## config.mk

```make
export PLATFORM = asap7
export DESIGN_NAME = mcp4921_spi_tx_flat
export DESIGN_NICKNAME = d
export VERILOG_FILES = /design/src/rtl/mcp4921_spi_tx_if.sv /design/src/rtl/mcp4921_spi_tx.sv /design/src/flat_wrapper.sv
export SDC_FILE = /design/constraint.sdc
export NUM_CORES = 1
export LEC_CHECK = 0
export ABC_AREA = 1
export BUFFER_PORTS_ARGS = -buffer_cell BUFx2_ASAP7_75t_R
export CORE_MARGIN = 2
export CORE_UTILIZATION = 52
export CORNER = BC
export DETAILED_ROUTE_END_ITERATION = 16
export PLACE_DENSITY = 0.76
export REMOVE_ABC_BUFFERS = 1
export SLEW_MARGIN = 20
export SYNTH_ARGS = -nofsm -noshare
export SYNTH_HDL_FRONTEND = slang
export SYNTH_SLANG_ARGS = --single-unit
export TNS_END_PERCENT = 5
```

## constraint.sdc

```tcl
# times in ps, capacitances in fF
create_clock -name clk -period 150 [get_ports clk]
set_input_delay 30 -clock clk [delete_from_list [all_inputs] [get_ports clk]]
set_output_delay 30 -clock clk [all_outputs]
set_load 1 [all_outputs]
```

## src/rtl/mcp4921_spi_tx_if.sv

```systemverilog
// Sample-side request/status and DAC-side SPI pins of the MCP4921 transmitter.
// ldac_n exists only when MCP4921_LDAC_EN is defined.
interface mcp4921_spi_tx_if;
    logic        start;
    logic [11:0] data_in;
    logic        busy;
    logic        done;
    logic        sck;
    logic        sdo;
    logic        cs_n;
`ifdef MCP4921_LDAC_EN
    logic        ldac_n;
`endif

    modport master (
        output start, data_in,
`ifdef MCP4921_LDAC_EN
        input  ldac_n,
`endif
        input  busy, done, sck, sdo, cs_n
    );

    modport slave (
        input  start, data_in,
`ifdef MCP4921_LDAC_EN
        output ldac_n,
`endif
        output busy, done, sck, sdo, cs_n
    );
endinterface

```

## src/rtl/mcp4921_spi_tx.sv

```systemverilog
// MCP4921 12-bit DAC write controller: SPI mode 0,0, MSB-first 16-bit frame.
// Optional LDAC strobe phase after each frame is enabled by MCP4921_LDAC_EN.
module mcp4921_spi_tx #(
    parameter int unsigned CLK_DIV = 2,
    parameter logic        BUF     = 1'b0,
    parameter logic        GA_N    = 1'b1
) (
    input  logic               clk,
    input  logic               reset,
    mcp4921_spi_tx_if.slave    bus
);
    localparam int unsigned DIV_W = $clog2(2 * CLK_DIV);
    localparam logic [DIV_W-1:0] HALF        = DIV_W'(CLK_DIV);
    localparam logic [DIV_W-1:0] HALF_LAST   = DIV_W'(CLK_DIV - 1);
    localparam logic [DIV_W-1:0] PERIOD_LAST = DIV_W'(2 * CLK_DIV - 1);

`ifdef MCP4921_LDAC_EN
    typedef enum logic [1:0] {IDLE, SHIFT, GAP, LDAC} state_t;
`else
    typedef enum logic [1:0] {IDLE, SHIFT, GAP} state_t;
`endif

    state_t            state_q, state_d;
    logic [DIV_W-1:0]  div_q, div_d;
    logic [3:0]        bit_q, bit_d;
    logic [15:0]       shreg_q, shreg_d;
    logic              busy_q, busy_d;
    logic              done_q, done_d;
    logic              sck_q, sck_d;
    logic              sdo_q, sdo_d;
    logic              cs_n_q, cs_n_d;
`ifdef MCP4921_LDAC_EN
    logic              ldac_n_q, ldac_n_d;
`endif

    always_ff @(posedge clk or posedge reset) begin
        if (reset) begin
            state_q  <= IDLE;
            div_q    <= '0;
            bit_q    <= '0;
            shreg_q  <= '0;
            busy_q   <= 1'b0;
            done_q   <= 1'b0;
            sck_q    <= 1'b0;
            sdo_q    <= 1'b0;
            cs_n_q   <= 1'b1;
`ifdef MCP4921_LDAC_EN
            ldac_n_q <= 1'b1;
`endif
        end else begin
            state_q  <= state_d;
            div_q    <= div_d;
            bit_q    <= bit_d;
            shreg_q  <= shreg_d;
            busy_q   <= busy_d;
            done_q   <= done_d;
            sck_q    <= sck_d;
            sdo_q    <= sdo_d;
            cs_n_q   <= cs_n_d;
`ifdef MCP4921_LDAC_EN
            ldac_n_q <= ldac_n_d;
`endif
        end
    end

    always_comb begin
        state_d = state_q;
        div_d   = div_q;
        bit_d   = bit_q;
        shreg_d = shreg_q;
        case (state_q)
            IDLE: begin
                if (bus.start) begin
                    state_d = SHIFT;
                    div_d   = '0;
                    bit_d   = '0;
                    shreg_d = {1'b0, BUF, GA_N, 1'b1, bus.data_in};
                end
            end
            SHIFT: begin
                // End of a bit period: sck falls and the next bit moves up.
                if (div_q == PERIOD_LAST) begin
                    div_d   = '0;
                    shreg_d = {shreg_q[14:0], 1'b0};
                    if (bit_q == 4'd15) begin
                        state_d = GAP;
                    end else begin
                        bit_d = bit_q + 4'd1;
                    end
                end else begin
                    div_d = div_q + 1'b1;
                end
            end
            GAP: begin
                if (div_q == HALF_LAST) begin
                    div_d = '0;
`ifdef MCP4921_LDAC_EN
                    state_d = LDAC;
`else
                    state_d = IDLE;
`endif
                end else begin
                    div_d = div_q + 1'b1;
                end
            end
`ifdef MCP4921_LDAC_EN
            LDAC: begin
                if (div_q == HALF_LAST) begin
                    div_d   = '0;
                    state_d = IDLE;
                end else begin
                    div_d = div_q + 1'b1;
                end
            end
`endif
            default: state_d = IDLE;
        endcase
    end

    // Pins are decoded from the next state so every output leaves a flop.
    always_comb begin
        cs_n_d = (state_d != SHIFT);
        sck_d  = (state_d == SHIFT) && (div_d >= HALF);
        sdo_d  = (state_d == SHIFT) && shreg_d[15];
        busy_d = (state_d != IDLE);
`ifdef MCP4921_LDAC_EN
        ldac_n_d = (state_d != LDAC);
        done_d   = (state_d == LDAC) && (div_d == HALF_LAST);
`else
        done_d   = (state_d == GAP) && (div_d == HALF_LAST);
`endif
    end

    assign bus.busy   = busy_q;
    assign bus.done   = done_q;
    assign bus.sck    = sck_q;
    assign bus.sdo    = sdo_q;
    assign bus.cs_n   = cs_n_q;
`ifdef MCP4921_LDAC_EN
    assign bus.ldac_n = ldac_n_q;
`endif
endmodule

```

## src/flat_wrapper.sv

```systemverilog
// flat-port wrapper written by rule: the top's interface ports become plain ports
module mcp4921_spi_tx_flat 
#(
    parameter int unsigned CLK_DIV = 2,
    parameter logic        BUF     = 1'b0,
    parameter logic        GA_N    = 1'b1
)
  (clk, reset, bus_start, bus_data_in, bus_busy, bus_done, bus_sck, bus_sdo, bus_cs_n);
  mcp4921_spi_tx_if bus_i ();
  input  logic clk;
  input  logic reset;
  input wire logic [$bits(bus_i.start)-1:0] bus_start;
  input wire logic [$bits(bus_i.data_in)-1:0] bus_data_in;
  output wire logic [$bits(bus_i.busy)-1:0] bus_busy;
  output wire logic [$bits(bus_i.done)-1:0] bus_done;
  output wire logic [$bits(bus_i.sck)-1:0] bus_sck;
  output wire logic [$bits(bus_i.sdo)-1:0] bus_sdo;
  output wire logic [$bits(bus_i.cs_n)-1:0] bus_cs_n;
  assign bus_i.start = bus_start;
  assign bus_i.data_in = bus_data_in;
  assign bus_busy = bus_i.busy;
  assign bus_done = bus_i.done;
  assign bus_sck = bus_i.sck;
  assign bus_sdo = bus_i.sdo;
  assign bus_cs_n = bus_i.cs_n;
  mcp4921_spi_tx #(.CLK_DIV(CLK_DIV), .BUF(BUF), .GA_N(GA_N)) u_core (.clk(clk), .reset(reset), .bus(bus_i));
endmodule
```

### Word level (Yosys, flattened, before mapping)

Index checks and enable logic that the tools add are counted.

* word-level logic and storage cells: 49
* flip-flop bits (word level): 29
* output and inout port bits: 5
* input bits: 15

* $add $sub $neg: 2
* eq/ne operators: 12
* reductions and logical operators: 8
* magnitude comparators: 1
* multiplexer cells: 16

Operator list (count)
* two-way mux 16 bit: 2
* case mux 16 bit (2 select lines): 1
* two-way mux 2 bit: 7
* two-way mux 4 bit: 3
* case mux 2 bit (3 select lines): 2
* == test 2 x 1 -> 1 bit, second input constant: 4
* case mux 4 bit (2 select lines): 1
* == test 2 bit, second input constant: 3
* adder 4 x 1 -> 4 bit, second input constant: 1
* == test 4 bit, second input constant: 1
* != test 2 x 1 -> 1 bit, second input constant: 2
* != test 2 bit, second input constant: 2
* AND reduction 4 bit: 1
* nonzero test 2 bit: 2
* logical AND 1 bit: 3
* AND reduction 3 bit: 1
* adder 2 x 1 -> 2 bit, second input constant: 1
* >= comparator 2 bit, second input constant: 1
* zero test 2 bit: 1

### Logic depth before layout (Yosys ltp)

Gate-level depths: netlist of the first run.

* depth after elaboration: 6
* mapped depth: 9
* mapped depth without buffers: 7

### Worst setup path after synthesis of the first run

OpenSTA, ideal clock, no wires.

* path kind: flip-flop to flip-flop
* from: register u_core.state_q[1]
* to: register u_core.shreg_q[3]
* path buffers: 2
* clock period less this slack: 171.9 ps
* data required time: 134.9 ps
* setup slack: -21.9 ps
* library setup time: 15.1 ps
* cell stages (with the launch flop): 10
* data arrival time: 156.8 ps
* cell sequence: DFFASRHQNx1 -> BUFx6f -> INVx4 -> NOR2x2 -> NAND2x2 -> NAND2x2 -> INVx4 -> BUFx12f -> NAND2x1 -> NAND2x1

* word-level cells in the longest chain between the ends: 3
* elaborated cells on any way between the ends: 7
* classes of those cells: eq/ne (3); mux (1); reduce/logical (3)

Ends and longest elaborated chain
* start: declaration: RTL line mcp4921_spi_tx.sv:23 `state_t state_q, state_d;`
* start signal: assignment: RTL line mcp4921_spi_tx.sv:51 `state_q <= state_d;`
* == test 2 x 1 -> 1 bit or zero test 2 bit (tied branches): RTL line mcp4921_spi_tx.sv:71 `case (state_q)`
* != test 2 x 1 -> 1 bit (no source line), or another cell as far along
* AND reduction 3 bit (no source line)
* end signal: assignment: RTL line mcp4921_spi_tx.sv:54 `shreg_q <= shreg_d;`
* end: declaration: RTL line mcp4921_spi_tx.sv:26 `logic [15:0] shreg_q, shreg_d;`

Parallel ways exist; a longest one is shown, timed or not.
A chain may end at the register's enable or synchronous reset.

### Worst setup path after layout of the first run

* from: register u_core.state_q[1]
* to: register u_core.shreg_q[8]

The elaborated chain is that of the path after synthesis.

==> summary.log, run 1 <==
qor: power.p_leak 0.0150 µW
qor: worst_setup_path.cpLargestDelayFamily simple AND/OR/NAND/NOR gates
qor: worst_setup_path.critical_path_endpoint_category flip-flop
qor: routing.antenna_violating_nets_post_route 0
qor: placed_design.post-place-cells 269
qor: routing.num_vias 1,543
qor: worst_setup_path.regToRegSetupSlack -6 ps
qor: final_layout.final-seq-area 11.0 µm²
qor: grt.grt_max_degree 23
qor: synthesis.syn-instance-count 159
qor: routing.first_iter_violations 19
qor: routing.postRouteWirelength 412 µm
qor: sta.slew_viol_final 0
qor: synthesis.yosys_register_bits 29
qor: final_layout.multiInputGateArea 10.0 µm²
qor: grt.grt_pass1_vias 1,534
qor: grt.grt_util_all_layers 0.0480
qor: clocking.ctsHtreeMaxLevel 2
qor: floorplanning.initial_utilization 0.544
qor: power.ir_worst_vdd 10.1 mV
qor: sta.share_of_the_clock_period_used_by_the_worst_path_after_layout 1.04
qor: worst_setup_path.crit_fanout 11
qor: clocking.cts_clock_pin_slew_for_the_worst_setup_and_hold_paths 19 ps
qor: routing.route.detailed.vias_per_inst 5.57
qor: grt.global_route_wire_length_before_repair 689 µm
qor: sta.timing.setup.tns -58.9 ps
qor: final_layout.fillCellCount 221
qor: run.drv_cap 0
qor: worst_setup_path.worst-endpoint-arrival 179 ps
qor: status.run_status finished, violations left
qor: power.power.density_cell_area 57,400 mW/mm²
qor: sta.finalSetupViolCount 16
qor: synthesis.yosys.cell_types.count 25
qor: synthesis.synthesized_area_per_cell 0.147 µm²
qor: final_layout.ratio_of_cells_with_drive_above_1_in_the_final_layout 0.275
qor: routing.detail_route.drc_violations 0
qor: sta.tightest_slew 54.6 ps
qor: placed_design.io_buffers 19
qor: sta.setup_ws -5.55 ps
qor: clocking.clock_path_buffers 2
qor: sta.post-route-min-period 156 ps
qor: status.failed_checks setup timing
qor: clocking.clock-root-buffer BUFx2_ASAP7_75t_R
qor: final_layout.layout.nets 244
qor: worst_setup_path.setup.worst_path.start_class flip-flop
qor: floorplanning.die_footprint 115 µm²
qor: final_layout.antenna_cells_inserted 0
qor: grt.gr-total-overflow 0
qor: final_layout.final_cells 277
qor: clocking.tritoncts built
qor: worst_setup_path.timing.critical_path.buf_inv 3
qor: clocking.numClockSinks 29
qor: worst_setup_path.criticalPathCategory reg2reg
qor: sta.max_freq 6430 MHz
qor: hold_path.worstHoldPathType in2async
qor: worst_setup_path.path_depth_of_the_worst_reg2reg_path 8
qor: routing.wire_per_inst 1.49 µm
qor: clocking.cts_buffers 5
qor: synthesis.synth_top_area_share 0.469
qor: final_layout.area_growth_syn_to_layout 26.0%
qor: placed_design.detailedPlacementHpwl 329 µm
qor: worst_setup_path.worstReg2RegEnd u_core.shreg_q[8]$_DFFE_PP0P_
qor: floorplanning.core_area 43.0 µm²
qor: sta.timing.clock.skew 2.86 ps
qor: clocking.clk_latency 36 ps
qor: floorplanning.ios 20
qor: sta.timing.final.hold_violations 0
qor: synthesis.synth.top_cells.by_area DFFASRHQNx1_ASAP7_75t_R 47%, NAND2x1_ASAP7_75t_R 12%, AOI22x1_ASAP7_75t_R 6.8%
qor: clocking.cts_hold_buf 0
qor: synthesis.synth.cell_area 23.4 µm²
qor: sta.rsz0062_at_grt true
qor: worst_setup_path.critical_path.slowest_cell DFFASRHQNx1_ASAP7_75t_R
qor: placed_design.place_worst_setup_slack -4.40 ps
qor: floorplanning.die_w 10.7 µm
qor: worst_setup_path.worst_r2r_startpoint u_core.state_q[1]$_DFF_PP0_
qor: worst_setup_path.cp.required 173 ps
qor: synthesis.netlist.top_cell.by_area DFFASRHQNx1_ASAP7_75t_R
qor: floorplanning.die_height 10.7 µm
qor: routing.drt_pass1_iterations 4
qor: sta.slew_headroom 0.829
qor: synthesis.yosysWarnings 1
qor: worst_setup_path.cp_cell_sequence BUFx3 -> INVx4 -> NOR2x2 -> NAND2x2 -> NAND2x2 -> INVx4 -> NAND2x1 -> NAND2x1
qor: worst_setup_path.cpPeakStageDelay 45 ps
qor: placed_design.globalplace.congestion 0.511
qor: synthesis.yosysSeqAreaShare 0.469
qor: floorplanning.row_count 24
-- final cells by class --
cell class                      count  share of cell area
Timing Repair Buffer               40               0.123
Tap cell                           48              0.0474
Clock buffer                        7              0.0208
Multi-Input combinational cell     91               0.340
Inverter                           33              0.0529
Sequential cell                    29               0.373
Tie cell                           29              0.0430
-- how the worst max path moves through the flow --
stage                                start                            end  slack, ps  cells after the start
6_report       u_core.state_q[1]$_DFF_PP0_  u_core.shreg_q[8]$_DFFE_PP0P_         -6                      8
5_1_grt        u_core.state_q[1]$_DFF_PP0_  u_core.shreg_q[7]$_DFFE_PP0P_        -12                      8
4_1_cts        u_core.state_q[1]$_DFF_PP0_  u_core.shreg_q[8]$_DFFE_PP0P_         -4                      8
3_5_place_dp   u_core.state_q[1]$_DFF_PP0_    u_core.bit_q[0]$_DFFE_PP0P_         -4                      8
3_3_place_gp   u_core.state_q[1]$_DFF_PP0_    u_core.bit_q[0]$_DFFE_PP0P_       -0.7                      8
2_1_floorplan  u_core.state_q[1]$_DFF_PP0_    u_core.bit_q[0]$_DFFE_PP0P_        -66                      5
-- per-stage QoR --
stage	hold WS (ps)	cell area, µm²	power [µW]	utilization
2_1_floorplan	31.0	23.8	1270	-
3_3_place_gp	37.3	28.7	1500	0.668
4_1_cts	2.52	29.5	1700	0.686
3_5_place_dp	37.5	28.7	1520	0.668
5_1_grt	1.49	29.5	1760	0.686
6_report	3.58	29.5	1690	0.686
-- kinds of logic after synthesis --
kind of cell | count (synthesis) | share of synthesized area
xor gates and xnor gates | 2 | 0.0137
buffers and inverters | 38 | 0.102
and+or+nand+nor | 56 | 0.232
other | 1 | 0.00187
AOI/OAI and AO/OA | 33 | 0.181
DFF | 29 | 0.469
-- state kept, by name (all words and copies together), names as in the netlist --
register and cells:
u_core.shreg_q 16, u_core.bit_q 4, u_core.div_q 2, u_core.state_q 2, u_core.bus.busy 1, u_core.bus.cs_n 1, u_core.bus.done 1, u_core.bus.sck 1
u_core.bus.sdo 1
-- synth_stat cells --
cell / count
NAND2x1_ASAP7_75t_R: 32
AOI211x1_ASAP7_75t_R: 1
AOI22x1_ASAP7_75t_R: 11
NAND3x1_ASAP7_75t_R: 4
OAI22x1_ASAP7_75t_R: 2
OA21x2_ASAP7_75t_R: 2
NAND2x2_ASAP7_75t_R: 2
BUFx3_ASAP7_75t_R: 2
AND2x2_ASAP7_75t_R: 3
AND4x1_ASAP7_75t_R: 1
XOR2x2_ASAP7_75t_R: 2
OR3x1_ASAP7_75t_R: 1
INVx2_ASAP7_75t_R: 1
INVx1_ASAP7_75t_R: 30
AOI21x1_ASAP7_75t_R: 11
INVx4_ASAP7_75t_R: 2
DFFASRHQNx1_ASAP7_75t_R: 29
AO21x1_ASAP7_75t_R: 1
BUFx6f_ASAP7_75t_R: 1
BUFx12f_ASAP7_75t_R: 2
TIEHIx1_ASAP7_75t_R: 1
NOR2x1_ASAP7_75t_R: 10
OAI21x1_ASAP7_75t_R: 5
AND3x1_ASAP7_75t_R: 1
NOR2x2_ASAP7_75t_R: 2
-- repair_timing --
item	4_1_cts	5_1_grt
setup buffers	1	0
endpoints found under the setup margin	21	24
pin swaps	3	1
gates resized for setup	2	0
cloned	0	0
hold endpoints to repair	0	0
-- report_power, final --
| part | internal [µW] | switching (µW) |
|---|---|---|
| clock network | 83.1 | 95.0 |
| logic | 401 | 572 |
| registers | 469 | 75.1 |
| total | 953 | 742 |
-- placed cells by master, fill, tap and decap left out, types with 2 or more instances in the layout --
| master | Yosys | final |
|---|---|---|
| DFFASRHQNx1_ASAP7_75t_R | 29 | 29 |
| NAND2x1_ASAP7_75t_R | 32 | 31 |
| INVx2_ASAP7_75t_R | 1 | 2 |
| NOR2x2_ASAP7_75t_R | 2 | 2 |
| NAND2x2_ASAP7_75t_R | 2 | 3 |
| TIEHIx1_ASAP7_75t_R | 1 | 29 |
| OA21x2_ASAP7_75t_R | 2 | 2 |
| NOR2x1_ASAP7_75t_R | 10 | 10 |
| OAI21x1_ASAP7_75t_R | 5 | 5 |
| AND2x2_ASAP7_75t_R | 3 | 3 |
| BUFx3_ASAP7_75t_R | 2 | 14 |
| AOI21x1_ASAP7_75t_R | 11 | 11 |
| BUFx2_ASAP7_75t_R | 0 | 25 |
| NAND3x1_ASAP7_75t_R | 4 | 4 |
| XOR2x2_ASAP7_75t_R | 2 | 2 |
| INVx4_ASAP7_75t_R | 2 | 2 |
| AOI22x1_ASAP7_75t_R | 11 | 11 |
| OAI22x1_ASAP7_75t_R | 2 | 2 |
| INVx1_ASAP7_75t_R | 30 | 29 |
| BUFx6f_ASAP7_75t_R | 1 | 7 |
-- layer usage --
| layer | track usage | routed length (µm) | vias up |
|---|---|---|---|
| M1 | - | - | 602 |
| M2 | 0.0949 | 141 | 849 |
| M3 | 0.0960 | 211 | 74 |
| M4 | 0.0193 | 35 | 18 |
| M5 | 0.0243 | 24 | 0 |
| M6 | 0 | 0 | 0 |
| M7 | 0 | 0 | - |
Note: power is estimated with default switching activity, not from simulation.
==> run 2: changes to the inputs <==
- REMOVE_ABC_BUFFERS: 1 -> not set
==> run 2 against run 1 <==
  * The run still ends with setup timing unresolved
  * Combinational power is 5% higher
  * Register-to-register slack hardly changed
  * Final cell count is 4.0% higher
  * Count of clock-buffer cells in the layout is 1 higher
  * Global-route usage is 0.11 points higher
  * Design area is 4.1% higher
  * Sequential cell count stayed put
  * Routed wire length is 5.1% higher
  * Critical path type unchanged
  * Highest routed layer unchanged
==> summary.log, run 2 (synthesis gave the netlist of run 1 again) <==
qor: sta.setup_ws -6.29 ps [was -5.55 ps]
qor: sta.finalSetupViolCount 22 [was 16]
qor: sta.hold_ws 3.53 ps [was 3.58 ps]
qor: sta.timing.setup.tns -79.1 ps [was -58.9 ps]
qor: hold_path.holdPathEnd u_core.shreg_q[0]$_DFFE_PP0P_
qor: sta.timing.clock.skew 2.93 ps [was 2.86 ps]
qor: final_layout.fillCellCount 211 [was 221]
qor: placed_design.detailedPlacementHpwl 334 µm [was 329 µm]
qor: grt.grt_max_degree 29 [was 23]
qor: routing.postRouteWirelength 433 µm [was 412 µm]
qor: grt.grt_pass1_vias 1,546 [was 1,534]
qor: sta.share_of_the_clock_period_used_by_the_worst_path_after_layout 1.04 [about the same]
qor: clocking.clock_path_buffers 2 [unchanged]
qor: worst_setup_path.cp_cell_sequence BUFx6f -> INVx4 -> NOR2x2 -> NAND2x2 -> NAND2x2 -> BUFx6f -> AOI21x1 -> NOR2x1 [was BUFx3 -> INVx4 -> NOR2x2 -> NAND2x2 -> NAND2x2 -> INVx4 -> NAND2x1 -> NAND2x1]
qor: status.failed_checks setup timing [unchanged]
qor: placed_design.globalplace.congestion 0.571 [was 0.511]
qor: worst_setup_path.worstReg2RegEnd u_core.bit_q[2]$_DFFE_PP0P_ [was u_core.shreg_q[8]$_DFFE_PP0P_]
qor: clocking.clk_latency 37 ps [was 36 ps]
qor: floorplanning.die_w 10.7 µm [unchanged]
qor: sta.slew_headroom 0.796 [was 0.829]
qor: hold_path.min_delay_path_depth 3
qor: final_layout.layout_top_registers u_core.shreg_q x16, u_core.bit_q x4 [unchanged]
qor: clocking.cts_clock_pin_slew_for_the_worst_setup_and_hold_paths 19 ps [about the same]
qor: routing.wire_per_inst 1.50 µm [was 1.49 µm]
qor: worst_setup_path.critical_path_endpoint_category flip-flop [unchanged]
qor: worst_setup_path.cpPeakStageDelay 48 ps [was 45 ps]
qor: worst_setup_path.regToRegSetupSlack -6 ps [about the same]
qor: sta.post-route-min-period 156 ps [about the same]
qor: sta.timing.final.hold_violations 0 [unchanged]
qor: power.p_switching 765 µW [was 742 µW]
qor: worst_setup_path.worst_r2r_startpoint u_core.state_q[1]$_DFF_PP0_ [unchanged]
qor: routing.top_layer_used M5 [unchanged]
qor: power.cell_internal_pwr 1040 µW [was 953 µW]
qor: final_layout.layout.nets 254 [was 244]
qor: routing.first_iter_violations 12 [was 19]
qor: final_layout.antenna_cells_inserted 0 [unchanged]
qor: power.p_sw_frac 0.423 [was 0.438]
qor: worst_setup_path.criticalPathCategory reg2reg [unchanged]
qor: clocking.cts_buffers 5 [unchanged]
qor: worst_setup_path.setup.worst_path.start_class flip-flop [unchanged]
qor: final_layout.finalInstanceArea 30.7 µm² [was 29.5 µm²]
qor: floorplanning.die_footprint 115 µm² [unchanged]
qor: sta.max_freq 6400 MHz [was 6430 MHz]
qor: run.drv_cap 0 [unchanged]
qor: power.p_leak 0.0163 µW [was 0.0150 µW]
qor: final_layout.final_util 0.713 [was 0.686]
qor: clocking.tritoncts built [unchanged]
qor: floorplanning.initial_utilization 0.544 [unchanged]
qor: final_layout.area_growth_syn_to_layout 31.1% [was 26.0%]
qor: routing.detail_route.drc_violations 0 [unchanged]
qor: final_layout.most_common_cell_after_layout_fill_and_taps_aside NAND2x1_ASAP7_75t_R [unchanged]
qor: placed_design.place_worst_setup_slack -4.75 ps [was -4.40 ps]
qor: status.run_status finished, violations left [unchanged]
qor: routing.route.detailed.vias_per_inst 5.55 [was 5.57]
qor: worst_setup_path.critical_path.slowest_cell DFFASRHQNx1_ASAP7_75t_R [unchanged]
qor: power.ir_worst_vdd 10.2 mV [was 10.1 mV]
qor: power.p_comb_frac 0.565 [was 0.574]
qor: floorplanning.row_count 24 [unchanged]
qor: power.clock_power_share 0.134 [was 0.105]
qor: worst_setup_path.cpLargestDelayFamily flip-flops [was simple AND/OR/NAND/NOR gates]
qor: clocking.ctsHtreeMaxLevel 2 [unchanged]
qor: final_layout.register_with_the_highest_flop_count u_core.shreg_q [unchanged]
qor: routing.drt_pass1_iterations 4 [unchanged]
qor: power.power_frac_seq 0.301 [was 0.321]
qor: worst_setup_path.cp.required 174 ps [was 173 ps]
qor: routing.antenna_violating_nets_post_route 0 [unchanged]
qor: floorplanning.ios 20 [unchanged]
qor: grt.grt_util_all_layers 0.0492 [was 0.0480]
qor: floorplanning.die_height 10.7 µm [unchanged]
qor: clocking.clock-root-buffer BUFx2_ASAP7_75t_R [unchanged]
qor: hold_path.worstHoldPathType in2reg [was in2async]
qor: clocking.numClockSinks 29 [unchanged]
qor: final_layout.max_ffs_per_register 16 [unchanged]
qor: grt.gr-total-overflow 0 [unchanged]
qor: power.power.density_cell_area 58,900 mW/mm² [was 57,400 mW/mm²]
qor: hold_path.hp-start bus_data_in[0]
qor: routing.num_vias 1,599 [was 1,543]
qor: routing.m4_length 40 µm [was 35 µm]
qor: worst_setup_path.worstSetupStartpoint u_core.state_q[1]$_DFF_PP0_ [unchanged]
qor: final_layout.layout.cells.most_common_list 32 x NAND2x1_ASAP7_75t_R, 29 x INVx1_ASAP7_75t_R, 29 x DFFASRHQNx1_ASAP7_75t_R, 29 x TIEHIx1_ASAP7_75t_R, 27 x BUFx2_ASAP7_75t_R [was 31 x NAND2x1_ASAP7_75t_R, 29 x INVx1_ASAP7_75t_R, 29 x DFFASRHQNx1_ASAP7_75t_R, 29 x TIEHIx1_ASAP7_75t_R, 25 x BUFx2_ASAP7_75t_R]
qor: routing.m2Wirelength 148 µm [was 141 µm]
qor: worst_setup_path.timing.critical_path.buf_inv 3 [unchanged]
qor: sta.slew_viol_final 0 [unchanged]
qor: placed_design.io_buffers 19 [unchanged]
qor: routing.m3_wirelength 225 µm [was 211 µm]
qor: placed_design.placement.cell_area 28.9 µm² [was 28.7 µm²]
qor: worst_setup_path.worst-endpoint-arrival 180 ps [was 179 ps]
qor: sta.tightest_slew 65.3 ps [was 54.6 ps]
qor: floorplanning.core_area 43.0 µm² [unchanged]
qor: worst_setup_path.critical_path_depth 8 [unchanged]
qor: final_layout.ratio_of_cells_with_drive_above_1_in_the_final_layout 0.308 [was 0.275]
qor: sta.rsz0062_at_grt true [unchanged]
qor: worst_setup_path.path_depth_of_the_worst_reg2reg_path 8 [unchanged]
qor: grt.global_route_wire_length_before_repair 712 µm [was 689 µm]
qor: worst_setup_path.crit_fanout 7 [was 11]
run 2: changes by cell type in the layout (fill, tap and decap cells not counted), sizes merged:
cell and change:
BUF +10, INV +1
run 2: worst reg2reg max path, delay by kind of cell (launching register included):
family | cells | stage delay, ps
compound gates | 1 | 9
simple gates | 4 | 44
buf+inv | 3 | 44
flops | 1 | 48
run 2: per-stage QoR:
stage	instances	total power (µW)
2_1_floorplan	187	1330
3_3_place_gp	271	1520
3_5_place_dp	271	1540
4_1_cts	281	1780
5_1_grt	288	1880
6_report	288	1810
run 2: area by class of cell:
type | instances | area (µm²) | share of cell area
sequential | 29 | 11.0 | 0.358
multi-input combinational | 91 | 10.1 | 0.330
timing repair buffer | 49 | 4.39 | 0.143
inverter | 33 | 1.56 | 0.0508
tap | 48 | 1.40 | 0.0456
tie | 29 | 1.27 | 0.0413
clock buffer | 8 | 0.904 | 0.0294
timing repair inverter | 1 | 0.0729 | 0.00237
run 2: worst max-delay path by stage:
stage                                          to
floorplan           u_core.shreg_q[3]$_DFFE_PP0P_
global placement    u_core.shreg_q[5]$_DFFE_PP0P_
detailed placement    u_core.bit_q[2]$_DFFE_PP0P_
CTS                   u_core.bit_q[2]$_DFFE_PP0P_
global route          u_core.bit_q[2]$_DFFE_PP0P_
finish                u_core.bit_q[2]$_DFFE_PP0P_
run 2: layer usage:
metal  vias to the layer above  global-route usage
M1                         622                   -
M2                         876              0.0962
M7                           -                   0
M4                          20              0.0201
M3                          81               0.102
M6                           0                   0
M5                           0              0.0206
run 2: timing repair:
item                                    CTS  global route
gates cloned                              0             1
hold buffers                              2             0
hold endpoints to repair                  1             0
setup buffers                             0             6
endpoints found under the setup margin   18            23
pin swaps                                 5             6
gates resized for setup                   0             3
run 2: power by group through the flow:
stage	clock, µW	sequential, µW	combinational (µW)
after floorplan	0	560	771
after global placement	0	552	964
after detailed placement	0	556	983
final	242	544	1020
after global routing	253	551	1070
after CTS	245	547	992
==> run 3: changes to the inputs <==
- CORE_UTILIZATION: 52 -> 49
- PLACE_DENSITY: 0.76 -> 0.73
==> run 3 against run 2 <==
  * The flow still finishes with violations (setup timing)
  * Final cell count decreased by 2.8%
  * Clock power fell by 32%
  * Register-to-register slack is essentially flat
  * Fmax is 0.59% higher
  * Global-route usage is 0.48 points lower
  * Hold slack improved by 0.48 ps
  * Via count shrank 2.8%
  * Core utilization is 7.6 points lower
  * Combinational power down 5%
  * Critical endpoint is now u_core.shreg_q[8]$_DFFE_PP0P_
  * Largest power group unchanged
==> summary.log, run 3 (synthesis gave the netlist of run 1 again) <==
qor: final_layout.final_util 0.638 [was 0.713]
qor: worst_setup_path.cp_cell_sequence BUFx6f -> NAND3x1 -> BUFx6f -> NAND2x2 -> INVx4 -> NAND2x1 -> NAND2x1 [was BUFx6f -> INVx4 -> NOR2x2 -> NAND2x2 -> NAND2x2 -> BUFx6f -> AOI21x1 -> NOR2x1]
qor: final_layout.fillCellCount 245 [was 211]
qor: placed_design.detailedPlacementHpwl 313 µm [was 334 µm]
qor: clocking.cts_repair_resizes 0 [unchanged]
qor: final_layout.register_with_the_highest_flop_count u_core.shreg_q [unchanged]
qor: final_layout.layout.cells.most_common_list 32 x NAND2x1_ASAP7_75t_R, 30 x INVx1_ASAP7_75t_R, 29 x DFFASRHQNx1_ASAP7_75t_R, 29 x TIEHIx1_ASAP7_75t_R, 27 x BUFx2_ASAP7_75t_R [was 32 x NAND2x1_ASAP7_75t_R, 29 x INVx1_ASAP7_75t_R, 29 x DFFASRHQNx1_ASAP7_75t_R, 29 x TIEHIx1_ASAP7_75t_R, 27 x BUFx2_ASAP7_75t_R]
qor: power.ir_worst_vdd 9.85 mV [was 10.2 mV]
qor: clocking.clock_path_buffers 2 [unchanged]
qor: clocking.cts_clock_pin_slew_for_the_worst_setup_and_hold_paths 19 ps [about the same]
qor: clocking.ctsHtreeMaxLevel 2 [unchanged]
qor: clocking.clk_latency 36 ps [was 37 ps]
qor: routing.detail_route.drc_violations 0 [unchanged]
qor: worst_setup_path.critical_path.slowest_cell DFFASRHQNx1_ASAP7_75t_R [unchanged]
qor: final_layout.max_ffs_per_register 16 [unchanged]
qor: grt.grt_max_degree 30 [was 29]
qor: hold_path.worstHoldPathType in2reg [unchanged]
qor: routing.m2Wirelength 139 µm [was 148 µm]
qor: power.p_leak 0.0149 µW [was 0.0163 µW]
qor: final_layout.ratio_of_cells_with_drive_above_1_in_the_final_layout 0.270 [was 0.308]
qor: final_layout.area_growth_syn_to_layout 26.1% [was 31.1%]
qor: worst_setup_path.cp.required 173 ps [was 174 ps]
qor: routing.m4_length 29 µm [was 40 µm]
qor: grt.gr-total-overflow 0 [unchanged]
qor: worst_setup_path.crit_fanout 11 [was 7]
qor: sta.timing.final.hold_violations 0 [unchanged]
qor: sta.share_of_the_clock_period_used_by_the_worst_path_after_layout 1.04 [about the same]
qor: status.run_status finished, violations left [unchanged]
qor: sta.slew_viol_final 0 [unchanged]
qor: sta.tightest_slew 50.5 ps [was 65.3 ps]
qor: grt.grt_pass1_vias 1,494 [was 1,546]
qor: floorplanning.die_footprint 119 µm² [was 115 µm²]
qor: grt.global_route_wire_length_before_repair 682 µm [was 712 µm]
qor: clocking.tritoncts built [unchanged]
qor: sta.post-route-min-period 155 ps [was 156 ps]
qor: clocking.cts_buffers 5 [unchanged]
qor: routing.num_vias 1,554 [was 1,599]
qor: floorplanning.ios 20 [unchanged]
qor: routing.route.detailed.vias_per_inst 5.55 [about the same]
qor: routing.wire_per_inst 1.44 µm [was 1.50 µm]
qor: routing.drt_pass1_iterations 3 [was 4]
qor: final_layout.layout.nets 244 [was 254]
qor: floorplanning.row_count 25 [was 24]
qor: final_layout.antenna_cells_inserted 0 [unchanged]
qor: power.power.density_cell_area 57,000 mW/mm² [was 58,900 mW/mm²]
qor: clocking.numClockSinks 29 [unchanged]
qor: grt.grt_util_all_layers 0.0444 [was 0.0492]
qor: routing.first_iter_violations 18 [was 12]
qor: routing.top_layer_used M5 [unchanged]
qor: sta.finalSetupViolCount 16 [was 22]
qor: final_layout.most_common_cell_after_layout_fill_and_taps_aside NAND2x1_ASAP7_75t_R [unchanged]
qor: routing.postRouteWirelength 403 µm [was 433 µm]
qor: sta.max_freq 6440 MHz [was 6400 MHz]
qor: worst_setup_path.regToRegSetupSlack -5 ps [was -6 ps]
qor: floorplanning.initial_utilization 0.506 [was 0.544]
qor: run.drv_cap 0 [unchanged]
qor: worst_setup_path.critical_path_endpoint_category flip-flop [unchanged]
qor: worst_setup_path.cpPeakStageDelay 44 ps [was 48 ps]
qor: worst_setup_path.criticalPathCategory reg2reg [unchanged]
qor: clocking.clock-root-buffer BUFx2_ASAP7_75t_R [unchanged]
qor: status.failed_checks setup timing [unchanged]
qor: worst_setup_path.worst-endpoint-arrival 178 ps [was 180 ps]
qor: placed_design.globalplace.congestion 0.506 [was 0.571]
qor: floorplanning.die_w 10.9 µm [was 10.7 µm]
qor: routing.m3_wirelength 211 µm [was 225 µm]
qor: sta.setup_ws -5.38 ps [was -6.29 ps]
qor: sta.slew_headroom 0.842 [was 0.796]
qor: placed_design.io_buffers 19 [unchanged]
qor: sta.rsz0062_at_grt true [unchanged]
qor: routing.antenna_violating_nets_post_route 0 [unchanged]
qor: floorplanning.die_height 10.9 µm [was 10.7 µm]
qor: final_layout.layout_top_registers u_core.shreg_q x16, u_core.bit_q x4 [unchanged]
qor: worst_setup_path.setup.worst_path.start_class flip-flop [unchanged]
qor: sta.timing.setup.tns -52.5 ps [was -79.1 ps]
qor: floorplanning.core_area 46.3 µm² [was 43.0 µm²]
qor: sta.timing.clock.skew 2.68 ps [was 2.93 ps]
[run 3: cell types whose count changed in the layout (fill, tap and decap cells not counted)]
| cell | change |
|---|---|
| BUFx3_ASAP7_75t_R | -8 |
| NAND3x2_ASAP7_75t_R | -1 |
| INVx1_ASAP7_75t_R | +1 |
| NAND3x1_ASAP7_75t_R | +1 |
| INVx2_ASAP7_75t_R | -1 |
| BUFx12_ASAP7_75t_R | -2 |
| INVx3_ASAP7_75t_R | -1 |
| BUFx6f_ASAP7_75t_R | +1 |
[run 3: layout make-up]
type	instances	area, µm²	share of cell area
Tie cell	29	1.27	0.0430
Timing Repair Buffer	40	3.69	0.125
Sequential cell	29	11.0	0.372
Multi-Input combinational cell	91	9.99	0.338
Clock buffer	8	0.583	0.0198
Inverter	33	1.55	0.0523
Tap cell	50	1.46	0.0494
[run 3: repair_timing]
item | 4_1_cts | 5_1_grt
hold buffers | 0 | 0
pin swaps | 2 | 1
setup buffers | 3 | 0
endpoints found under the setup margin | 26 | 24
[run 3: power breakdown]
group          switching (µW)  leakage [µW]  total [µW]  internal [µW]
clock network            95.4      0.000348         165           70.0
logic                     565        0.0112         973            409
registers                75.1       0.00330         544            469
total                     735        0.0149        1680            947
[run 3: stage by stage]
step	cells	hold slack (ps)	instance area, µm²	setup WS [ps]	power, µW
2_1_floorplan	187	31.0	24.6	-20.8	1330
3_3_place_gp	269	37.2	28.7	-3.34	1490
6_report	280	4.01	29.5	-5.38	1680
3_5_place_dp	269	38.8	28.7	-5.88	1510
5_1_grt	280	1.17	29.5	-10.4	1750
4_1_cts	280	2.80	29.5	-4.22	1690
[run 3: final timing paths]
check / startpoint / to / depth (start not counted)
max: u_core.state_q[1]$_DFF_PP0_ / u_core.shreg_q[8]$_DFFE_PP0P_ / 7
min: bus_data_in[0] / u_core.shreg_q[0]$_DFFE_PP0P_ / 3
max reg2reg: u_core.state_q[1]$_DFF_PP0_ / u_core.shreg_q[8]$_DFFE_PP0P_ / 7
min reg2reg: u_core.shreg_q[14]$_DFFE_PP0P_ / u_core.shreg_q[14]$_DFFE_PP0P_ / 1
max in group asynchronous: reset / u_core.bus.cs_n$_DFF_PP1_ / 3
min in group asynchronous: reset / u_core.shreg_q[5]$_DFFE_PP0P_ / 3
[run 3: critical path, delay by kind of cell, from the launching register on]
family	cells	cell delay, ps
simple gates	4	43
flops	1	44
buf+inv	3	49
[run 3: layer usage]
| layer | GRT usage | up-vias |
|---|---|---|
| M2 | 0.0867 | 850 |
| M7 | 0 | - |
| M5 | 0.0219 | 0 |
| M4 | 0.0186 | 18 |
| M6 | 0 | 0 |
| M3 | 0.0895 | 83 |
| M1 | - | 603 |
